--- src/rtl/mem_port_arbiter.sv ---
// Shares one memory port between fetch (128-bit reads) and LSU (32-bit ld/st); one transaction in flight.
// Ready->rvalid is 3 cycles minimum (2 when rvalid rides with gnt); mem_gnt low holds the request and keeps both readies at 0.
module mem_port_arbiter #(
    parameter int LSU_MAX_STREAK = 4,
    parameter int STREAK_W       = 3
) (
    input  logic          clk,
    input  logic          rst,
    input  logic          if_req,
    input  logic [31:0]   if_addr,
    output logic          if_ready,
    output logic          if_rvalid,
    output logic [127:0]  if_rdata,
    input  logic          ls_req,
    input  logic          ls_we,
    input  logic [31:0]   ls_addr,
    input  logic [31:0]   ls_wdata,
    output logic          ls_ready,
    output logic          ls_rvalid,
    output logic [31:0]   ls_rdata,
    output logic          mem_req,
    output logic          mem_we,
    output logic          mem_wide,
    output logic [31:0]   mem_addr,
    output logic [31:0]   mem_wdata,
    input  logic          mem_gnt,
    input  logic          mem_rvalid,
    input  logic [127:0]  mem_rdata,
    output logic          busy
);

    typedef enum logic [1:0] {IDLE, REQ, WAIT, RESP} state_t;

    localparam logic [STREAK_W-1:0] STREAK_MAX = STREAK_W'(LSU_MAX_STREAK);

    state_t              state_q;
    logic                owner_ls_q;
    logic [STREAK_W-1:0] streak_q;
    logic [STREAK_W-1:0] streak_d;
    logic                mem_req_q;
    logic                mem_we_q;
    logic                mem_wide_q;
    logic [31:0]         mem_addr_q;
    logic [31:0]         mem_wdata_q;
    logic                if_rvalid_q;
    logic                ls_rvalid_q;
    logic [127:0]        if_rdata_q;
    logic [31:0]         ls_rdata_q;

    logic grant_if;
    logic grant_ls;
    logic fetch_forced;
    logic resp_take;
    logic if_addr_unused;

    // Fetch bundles are 16-byte aligned, so the low PC bits never reach memory.
    assign if_addr_unused = ^if_addr[3:0];

    assign fetch_forced = if_req && (streak_q == STREAK_MAX);
    assign grant_ls     = (state_q == IDLE) && ls_req && !fetch_forced;
    assign grant_if     = (state_q == IDLE) && if_req && !grant_ls;
    assign resp_take    = mem_rvalid && (((state_q == REQ) && mem_gnt) || (state_q == WAIT));

    always_comb begin
        streak_d = streak_q;
        if (grant_ls && if_req) begin
            if (streak_q != STREAK_MAX) begin
                streak_d = streak_q + STREAK_W'(1);
            end
        end else if (grant_if || grant_ls) begin
            streak_d = '0;
        end
    end

    always_ff @(posedge clk or negedge rst) begin
        if (!rst) begin
            state_q     <= IDLE;
            owner_ls_q  <= 1'b0;
            streak_q    <= '0;
            mem_req_q   <= 1'b0;
            mem_we_q    <= 1'b0;
            mem_wide_q  <= 1'b0;
            mem_addr_q  <= '0;
            mem_wdata_q <= '0;
            if_rvalid_q <= 1'b0;
            ls_rvalid_q <= 1'b0;
            if_rdata_q  <= '0;
            ls_rdata_q  <= '0;
        end else begin
            if_rvalid_q <= 1'b0;
            ls_rvalid_q <= 1'b0;
            case (state_q)
                IDLE: begin
                    if (grant_if || grant_ls) begin
                        state_q    <= REQ;
                        mem_req_q  <= 1'b1;
                        owner_ls_q <= grant_ls;
                        streak_q   <= streak_d;
                        if (grant_ls) begin
                            mem_addr_q  <= ls_addr;
                            mem_we_q    <= ls_we;
                            mem_wide_q  <= 1'b0;
                            mem_wdata_q <= ls_wdata;
                        end else begin
                            mem_addr_q  <= {if_addr[31:4], 4'b0};
                            mem_we_q    <= 1'b0;
                            mem_wide_q  <= 1'b1;
                        end
                    end
                end
                REQ: begin
                    if (mem_gnt) begin
                        mem_req_q <= 1'b0;
                        state_q   <= mem_rvalid ? RESP : WAIT;
                    end
                end
                WAIT: begin
                    if (mem_rvalid) begin
                        state_q <= RESP;
                    end
                end
                RESP:    state_q <= IDLE;
                default: state_q <= IDLE;
            endcase

            // A store ack pulses ls_rvalid but leaves the last load data intact.
            if (resp_take) begin
                if (owner_ls_q) begin
                    ls_rvalid_q <= 1'b1;
                    if (!mem_we_q) begin
                        ls_rdata_q <= mem_rdata[31:0];
                    end
                end else begin
                    if_rvalid_q <= 1'b1;
                    if_rdata_q  <= mem_rdata;
                end
            end
        end
    end

    assign if_ready  = grant_if;
    assign ls_ready  = grant_ls;
    assign if_rvalid = if_rvalid_q;
    assign ls_rvalid = ls_rvalid_q;
    assign if_rdata  = if_rdata_q;
    assign ls_rdata  = ls_rdata_q;
    assign mem_req   = mem_req_q;
    assign mem_we    = mem_we_q;
    assign mem_wide  = mem_wide_q;
    assign mem_addr  = mem_addr_q;
    assign mem_wdata = mem_wdata_q;
    assign busy      = (state_q != IDLE);

endmodule

--- config.mk ---
export PLATFORM = asap7
export DESIGN_NAME = mem_port_arbiter
export DESIGN_NICKNAME = d
export VERILOG_FILES = /design/src/rtl/mem_port_arbiter.sv
export SDC_FILE = /design/constraint.sdc
export NUM_CORES = 1
export LEC_CHECK = 0
export BUFFER_PORTS_ARGS = -buffer_cell BUFx4_ASAP7_75t_R
export CAP_MARGIN = 10
export CORE_MARGIN = 1.2
export CORE_UTILIZATION = 40
export CORNER = BC
export CTS_CLUSTER_DIAMETER = 15
export DETAILED_ROUTE_END_ITERATION = 8
export GPL_TIMING_DRIVEN = 1
export PLACE_DENSITY = 0.69
export SLEW_MARGIN = 20
export SYNTH_ARGS = -nofsm -noshare
export SYNTH_HDL_FRONTEND = slang
export SYNTH_SLANG_ARGS = --single-unit
--- constraint.sdc ---
# times in ps, capacitances in fF
create_clock -name clk -period 175 [get_ports clk]
set_input_delay 17.5 -clock clk [delete_from_list [all_inputs] [get_ports clk]]
set_output_delay 17.5 -clock clk [all_outputs]
set_load 1 [all_outputs]
==> impl_results.md, run 1 <==
* Placer congestion estimate at 0.558
* Crit Path Max Fanout at 3
* Clock transition at path regs at 14 ps
* Top-area cell type share of the netlist area at 49.7%
* Die height at 23.6 um
* RSZ-0062 raised after global routing: yes
* Avg Cell Area, Syn at 0.158 sq um
* Adder-cell share of the synthesized area at 0%
* Complex-gate fraction of the synthesized area at 31.2%
* DRC violations left at 0
* Clock buffer depth at 3
* Wirelength per Cell at 2.58 um
* Register bit total from synthesis at 235
* Largest net degree at the start of global routing at 36
* Capturing element type of the critical path: output port
* Clock Latency Late Sink at 77 ps
* Largest cells by area after synthesis: DFFASRHQNx1 50%, AO211x2 17%, OA21x2 9.1%
* M3 Wirelength at 3860 um
* First-pass GRT wire length at 8800 um
* VDD IR max at 0.0205 V
* N_diodes at 0
* # nets final at 2936
* Pre-antenna DRT Iters at 4
* Max_slew headroom at 52.1%
* PortBufs at 458
* Clk_skew at 5.34 ps
* Fmax at 4200 MHz
* Post-synth top cells: 269 x INVx1, 235 x DFFASRHQNx1, 159 x OA21x2
* Fin crit period at 238 ps
* Dpl cells at 1974
* Leakage power at 193 nW
* GRT Total Usage at 12.3%
* Run status: finished, violations left
* Crit path launch type: flop
* Cell taking the most area after synthesis: DFFASRHQNx1
* Post-DRT Antenna Nets at 0
* Die area at 556 sq um
* Final Max Tran Viols at 0
* Layout cell share with drive strength beyond 1 at 67.0%
* Cell with the most instances after synthesis: INVx1
* Xor-xnor portion of the synthesized cell area at 0.0895%
* Simple logic cell fraction of the synthesized area at 8.15%
* CTS Sinks at 235
* Core ar. at 439 sq um
* Rows at 77
* Fin crit share at 136%
* Root buf cell: BUFx4
* Post-synthesis cell type count at 29
* Largest family of logic cells by synthesized area: compound AO/OA/AOI/OAI gates
* Initial core utilization at 40.8%
* M4 wire len at 1070 um
* Crit Path Class: reg2out
* Area Overhead vs Synth at 82.2%
* Req. time, crit path at 158 ps
* WL M2 at 2150 um
* Synth warn at 1
* Violations in the final reports: negative setup slack
* Total number of vias at 19012
* Cells after Synth at 1132
* Final setup fails at 237
* Max-cap viol count at 0
* Final hold violation count at 0
* Synth async-reset ratio at 100%
* CTS HTree Levels at 1
* Pwr per Cell Area at 43600 nW/um^2
* Sequential element share of the synthesized area at 49.7%
* Congestion Overflow GR at 0
* Final worst slack at -63.4 ps
* Min-Delay Path Class: in2reg
* Finished Layout Cells at 2879
* DRT Wirelength at 7440 um
* Die span in x at 23.6 um
* WP data arrival at 221 ps
* Vias in the first global route at 15443
* Vias per cell at 6.60
* Worst Max-Slew Pin Slew at 153 ps
* CTS tree: done
* Worst slack at placement at -15.0 ps
* Num CTS Buffers at 28
* Post-detail-place hpwl at 3910 um
* Post-Syn Area at 179 sq um
* DR iter-0 viols at 345
* Ports at 463
* Most used DFF post-synth: DFFASRHQNx1
[per-layer routing]
layer	share of wire [%]	up-vias	GRT usage, %
M1	-	6603	-
M2	29	10112	25.9
M3	52	1976	25.9
M4	14	321	5.06
M5	4.9	0	3.17
M6	0	0	0
M7	0	-	0
[sequential cells by signal, indices dropped and copies added (netlist names), 2 cells and up]
name,flops
if_rdata,128
ls_rdata,32
mem_addr,32
mem_wdata,32
streak_q,3
state_q,2
[layout make-up]
| type | instances | area [sq um] |
|---|---|---|
| Clock buffer | 49 | 7.98 |
| Clock inverter | 1 | 0.0875 |
| Fill cell | 1413 | 112 |
| Inverter | 271 | 12.0 |
| Multi-Input combinational cell | 532 | 71.3 |
| Sequential cell | 235 | 89.1 |
| Tap cell | 154 | 4.49 |
| Tie cell | 235 | 10.3 |
| Timing Repair Buffer | 1402 | 132 |
[path summary, 6_finish.rpt]
kind	endpoint	slack, ps	startpoint	cells after the start
worst max-delay path	if_ready	-63	state_q[1]	6
worst min-delay path	if_rdata[102]	3	mem_rdata[102]	6
worst max register to register	if_rdata[35]	-40	state_q[0]	7
worst min register to register	ls_rdata[24]	39	ls_rdata[24]	1
max in group asynchronous	if_rdata[80]	74	rst	7
min in group asynchronous	if_rdata[120]	3	rst	6
[per-stage QoR]
step	instance area [sq um]	setup TNS [ps]	hold WS, ps	total power, mW	utilization (%)
2_1_floorplan	191	-919	0.597	7.82	-
3_3_place_gp	244	-1869	30.3	10.4	55.6
3_5_place_dp	244	-2124	29.3	10.5	55.6
4_1_cts	294	-9714	-26.7	13.2	67.0
5_1_grt	327	-8768	-0.521	14.6	74.4
6_report	327	-7603	3.32	14.2	74.4
[power breakdown]
part	internal, mW	switching [mW]
Clock	1.17	0.786
Combinational	4.80	3.44
Sequential	3.57	0.470
Total	9.55	4.70
[timing repair]
item                                    CTS  global route
hold buffers                            415           338
resized for setup                       157            79
setup buffers                            23            58
pin swaps                                33             9
cloned                                   26             5
endpoints found under the setup margin  227           295
endpoints found under the hold margin   468           182
[critical path: stages, from the launching register on]
cell and delay (ps):
DFFASRHQNx1 46, BUFx3 20, NAND3x1 10, AO31x2 26, BUFx6f 15, AND2x4 13, BUFx6f 11
[cells by family after synthesis]
| group | Yosys count |
|---|---|
| other | 1 |
| AND/OR/NAND/NOR | 160 |
| flip-flops | 235 |
| XOR/XNOR | 1 |
| buffers and inverters | 365 |
| AO/OA/AOI/OAI | 370 |
[cells in the final DEF, fill, tap and decap left out, drive strengths merged, types with 7 or more instances in the layout]
master,Yosys,routed
AOI22,32,32
OR3,29,29
OA21,159,159
NOR2,27,27
AO21,36,36
DFFASRHQN,235,235
AO211,128,128
BUF,94,1451
AND2,62,62
AO22,7,7
AND4,33,33
TIEHI,1,235
INV,271,272
Note: power is estimated with default switching activity, not from simulation.
==> run 2: changes to the inputs <==
--- a/config.mk
+++ b/config.mk
@@ -7,6 +7,7 @@
 export LEC_CHECK = 0
 export BUFFER_PORTS_ARGS = -buffer_cell BUFx4_ASAP7_75t_R
 export CAP_MARGIN = 10
+export CORE_ASPECT_RATIO = 1.1
 export CORE_MARGIN = 1.2
 export CORE_UTILIZATION = 40
 export CORNER = BC
==> impl_results.md, run 2 (synthesis results as in run 1) <==
* Final hold violation count at 6
* WP data arrival at 207 ps
* Crit path launch type: flop
* Critical path buffers and inverters at 3
* CTS Sinks at 235
* Reg2reg start: state_q[1]
* WL M2 at 2040 um
* Vias in the first global route at 15736
* Reg-to-reg slack, setup at -37 ps
* Layout cell share with drive strength beyond 1 at 62.2%
* Post-detail-place hpwl at 3960 um
* Design Area, Final at 303 sq um
* Fin crit period at 224 ps
* Ports at 463
* Placer congestion estimate at 0.555
* Initial core utilization at 40.7%
* VDD IR max at 0.0180 V
* Vias per cell at 6.57
* Clock share of power at 11.8%
* Core ar. at 441 sq um
* Req. time, crit path at 158 ps
* Min-Delay Path Class: in2async
* Sw Share at 32.8%
* M4 wire len at 906 um
* Die area at 556 sq um
* Wirelength per Cell at 2.50 um
* Clock Latency Late Sink at 63 ps
* DRC violations left at 0
* Placed inst area at 245 sq um
* CTS tree: done
* Most common cell after layout, fill and taps aside: BUFx4
* Leakage power at 182 nW
* Worst-path cell chain: BUFx3 > NAND3x1 > AO31x2 > BUFx6f > AND2x4 > BUFx6f
* Max reg flops at 128
* Clk_skew at 5.55 ps
* Total number of vias at 16737
* Slowest cell on the critical path: DFFASRHQNx1
* Combinational share of power at 58.4%
* Root buf cell: BUFx8
* Largest net degree at the start of global routing at 44
* GRT Total Usage at 13.2%
* Pwr Total at 13.5 mW
* Run status: finished, violations left
* Max_slew headroom at 64.7%
* Area Overhead vs Synth at 69.2%
* CTS HTree Levels at 1
* DR iter-0 viols at 296
* # nets final at 2610
* Seq. cell area at 89.1 sq um
* PortBufs at 458
* Clock buffer depth at 3
* Filler instances at 1700
* Crit Path Class: reg2out
* Pwr per Cell Area at 44400 nW/um^2
* Reg power frac at 29.9%
* Max-cap viol count at 0
* Dpl cells at 1990
* Fin crit share at 128%
* Die height at 24.6 um
* Capturing element type of the critical path: output port
* Crit Path Max Fanout at 4
* Final core utilization at 68.8%
* Pre-antenna DRT Iters at 4
* Hold WS at -1.17 ps
* Die span in x at 22.6 um
* N_diodes at 0
* Clock transition at path regs at 22 ps
* Cell mode on critical path: BUFx6f
* Post-DRT Antenna Nets at 0
* Max stage delay on crit path at 44 ps
* Critical path's top delay family: buffers and inverters
* Congestion Overflow GR at 0
* DRT Wirelength at 6380 um
* Worst Setup SP: state_q[1]
* Top Metal Used: M5
* Worst Max-Slew Pin Slew at 113 ps
* Rows at 81
* Switch Pwr at 4.42 mW
* RSZ-0062 raised after global routing: yes
* Num CTS Buffers at 14
* Multi-input logic area at 71.4 sq um
* Fmax at 4460 MHz
* Final setup fails at 231
* M3 Wirelength at 3170 um
* Most frequent cells in the layout: 456 x BUFx4, 454 x BUFx2, 268 x INVx1, 235 x DFFASRHQNx1, 235 x TIEHIx1
* First-pass GRT wire length at 9290 um
* Worst slack at placement at -9.86 ps
* Final Max Tran Viols at 0
* Finished Layout Cells at 2549
* Internal power at 9.04 mW
* Violations in the final reports: negative hold slack, negative setup slack
* Final worst slack at -49.1 ps
-- run 2: worst paths after layout --
kind,to,depth (start not counted)
min reg2reg,ls_rdata[11],1
max reg2reg,if_rdata[44],9
max in group asynchronous,ls_rdata[28],4
min,mem_addr[3],4
max,if_ready,6
min in group clk,mem_addr[26],4
-- run 2: timing repair --
action / in CTS / in global routing
hold buffers: 417 / 36
pin swaps: 8 / 9
setup buffers: 23 / 18
gates cloned: 43 / 5
endpoints found under the hold margin: 304 / 29
endpoints found under the setup margin: 216 / 235
gates resized for setup: 185 / 65
-- run 2: final cells by class --
class                           instances  share of cell area (%)
Clock inverter                          6                   0.154
Inverter                              271                    3.93
Tap cell                              162                    1.56
Tie cell                              235                    3.39
Sequential cell                       235                    29.4
Timing Repair Buffer                 1091                    36.4
Clock buffer                           18                    1.67
Multi-Input combinational cell        531                    23.6
-- run 2: power by group through the flow --
stage	logic [mW]	clock network, mW	registers, mW
6_report	7.86	1.58	4.02
5_1_grt	8.13	1.64	4.06
4_1_cts	7.52	1.59	4.01
3_5_place_dp	6.49	0	4.05
3_3_place_gp	6.45	0	4.05
2_1_floorplan	3.82	0	4.01
-- run 2: tightest hold or removal path: cells and delay by family --
kind / cells / cell delay [ps]
buf+inv: 4 / 65
-- run 2: layer usage --
layer | global-route usage (%) | vias to the layer above
M7 | 0 | -
M6 | 0 | 0
M5 | 3.22 | 0
M4 | 5.53 | 230
M3 | 27.5 | 1472
M2 | 28.1 | 9098
M1 | - | 5937
-- run 2: stage by stage --
step	setup TNS, ps	hold slack (ps)
6_report	-6181	-1.17
5_1_grt	-6885	0.0126
4_1_cts	-5136	-6.16
3_5_place_dp	-1113	27.1
3_3_place_gp	-1055	27.3
2_1_floorplan	-919	0.597
==> run 3: changes to the inputs <==
--- a/config.mk
+++ b/config.mk
@@ -7,14 +7,16 @@
 export LEC_CHECK = 0
 export BUFFER_PORTS_ARGS = -buffer_cell BUFx4_ASAP7_75t_R
 export CAP_MARGIN = 10
+export CELL_PAD_IN_SITES_DETAIL_PLACEMENT = 0
+export CELL_PAD_IN_SITES_GLOBAL_PLACEMENT = 1
 export CORE_ASPECT_RATIO = 1.1
 export CORE_MARGIN = 1.2
-export CORE_UTILIZATION = 40
+export CORE_UTILIZATION = 37
 export CORNER = BC
 export CTS_CLUSTER_DIAMETER = 15
 export DETAILED_ROUTE_END_ITERATION = 8
 export GPL_TIMING_DRIVEN = 1
-export PLACE_DENSITY = 0.69
+export PLACE_DENSITY_LB_ADDON = 0.1
 export SLEW_MARGIN = 20
 export SYNTH_ARGS = -nofsm -noshare
 export SYNTH_HDL_FRONTEND = slang
==> impl_results.md, run 3 (synthesis results as in run 1) <==
* Run status: finished, violations left
* Violations in the final reports: negative setup slack
* Hold WS at 1.70 ps
* Sw Share at 32.3%
* Clock buffer depth at 3
* Pwr per Cell Area at 44100 nW/um^2
* Most common cell after layout, fill and taps aside: BUFx2
* Min-Delay Path Class: in2reg
* CTS Sinks at 235
* Final Max Tran Viols at 0
* Final hold violation count at 0
* Crit Path Max Fanout at 7
* Vias in the first global route at 14565
* Clock share of power at 12.2%
* Pre-antenna DRT Iters at 4
* Max-cap viol count at 0
* Final setup fails at 235
* Die span in x at 23.4 um
* Req. time, crit path at 224 ps
* Filler instances at 2461
* M3 Wirelength at 2740 um
* Placer congestion estimate at 0.557
* Root buf cell: BUFx8
* WL M2 at 2190 um
* Wirelength per Cell at 2.33 um
* Fin crit share at 132%
* Worst Max-Slew Pin Slew at 162 ps
* Reg2reg start: state_q[0]
* Internal power at 8.92 mW
* Min-Delay Path Depth at 5
* DRT Wirelength at 5910 um
* Max reg flops at 128
* Switch Pwr at 4.26 mW
* Area Overhead vs Synth at 66.6%
* Capturing element type of the critical path: flop
* Clk_skew at 6.31 ps
* Core ar. at 474 sq um
* Crit path launch type: flop
* Largest net degree at the start of global routing at 45
* Initial core utilization at 37.8%
* Combinational share of power at 57.5%
* DRC violations left at 0
* Vias per cell at 6.31
* M4 wire len at 640 um
* Layout cell share with drive strength beyond 1 at 61.6%
* First-pass GRT wire length at 8350 um
* GRT Total Usage at 11.0%
* Congestion Overflow GR at 0
* Fmax at 4340 MHz
* Leakage power at 174 nW
* Final worst slack at -55.3 ps
* Fin crit period at 230 ps
* Worst hold endpoint: if_rdata[57]
* Setup TNS at -9538 ps
* Final core utilization at 63.0%
* Reg power frac at 30.3%
* Clock Latency Late Sink at 64 ps
* Post-detail-place hpwl at 4040 um
* Ports at 463
* VDD IR max at 0.0179 V
* Clock transition at path regs at 18 ps
* Total number of vias at 16008
* Post-DRT Antenna Nets at 0
* Most frequent cells in the layout: 464 x BUFx2, 458 x BUFx4, 269 x INVx1, 235 x DFFASRHQNx1, 235 x TIEHIx1
* CTS tree: done
* Reg-to-reg slack, setup at -55 ps
* # nets final at 2590
* DR iter-0 viols at 255
* CTS HTree Levels at 1
* PortBufs at 458
* WP data arrival at 279 ps
* Hold Crit Start: mem_rdata[57]
* Num CTS Buffers at 14
* Crit Path Class: reg2reg
* Die height at 25.5 um
* Die area at 596 sq um
* Rows at 84
* R2r worst-path depth at 10
* RSZ-0062 raised after global routing: yes
* Reg2reg end: if_rdata[47]
* Max_slew headroom at 49.3%
* N_diodes at 0
==> run 3: cell types whose count changed in the layout (fill, tap and decap cells not counted), moves of 3 or more <==
cell	before	now
BUFx2	454	464
AND2x2	55	60
AO22x1	0	5
BUFx4f	7	4
AND2x4	7	2
BUFx3	53	38
BUFx6f	58	63
BUFx12f	60	40
AO22x2	7	2
INVx3	5	2
==> run 3: how the worst max path moves through the flow <==
| stage | start | endpoint | depth (start not counted) | slack [ps] |
|---|---|---|---|---|
| CTS | state_q[0] | if_ready | 6 | -55 |
| global route | state_q[0] | if_ready | 6 | -63 |
| finish | state_q[0] | if_rdata[47] | 10 | -55 |
| detailed placement | state_q[1] | if_rdata[100] | 6 | -11 |
| global placement | state_q[1] | if_rdata[26] | 6 | -11 |
| floorplan | state_q[1] | if_rdata[118] | 7 | -7 |
==> run 3: per-stage QoR <==
stage / instances / worst slack, ps / cell area [sq um] / power (mW)
after global placement: 1986 / -10.7 / 245 / 10.5
after global routing: 2535 / -63.0 / 299 / 13.6
after CTS: 2443 / -55.2 / 286 / 12.7
after detailed placement: 1986 / -11.1 / 245 / 10.5
after floorplan: 1366 / -7.47 / 191 / 7.82
final: 2535 / -55.3 / 299 / 13.2
==> run 3: timing repair <==
item,4_1_cts,5_1_grt
hold endpoints to repair,288,34
gates cloned,11,23
setup buffers,14,20
hold buffers,408,55
setup endpoints to repair,222,236
pin swaps,19,33
gates resized for setup,56,115
==> run 3: layout make-up <==
class	count	area, sq um	share of cell area [%]
repair buffers	1071	106	35.4
flip-flops and latches	235	89.1	29.8
multi-input cells	531	71.2	23.8
inverters	271	11.9	3.99
tie cells	235	10.3	3.44
clock buffers	20	5.32	1.78
well taps	168	4.90	1.64
clock inverters	4	0.321	0.107
==> run 3: critical path, cell delays in order, from the launching register on <==
cell and delay (ps):
DFFASRHQNx1 50, BUFx6f 20, BUFx3 14, BUFx6f 11, BUFx6f 11, NAND2x2 18
BUFx6f 20, BUFx12f 15, BUFx12f 14, AO211x2 20, OA21x2 16
==> run 3: per-layer routing <==
layer  track usage [%]  part of all wire (%)  up-vias
M1                   -                     -     5896
M2                24.7                    37     8777
M3                21.6                    46     1068
M4                3.84                    11      265
M5                3.79                   5.7        2
M6                   0                     0        0
M7                   0                     0        -
==> run 3: power by group through the flow <==
stage	combinational (mW)	sequential (mW)	clock, mW
after floorplan	3.82	4.01	0
after global routing	7.88	4.04	1.68
after detailed placement	6.48	4.05	0
final	7.57	4.00	1.61
after global placement	6.46	4.04	0
after CTS	7.11	4.00	1.62
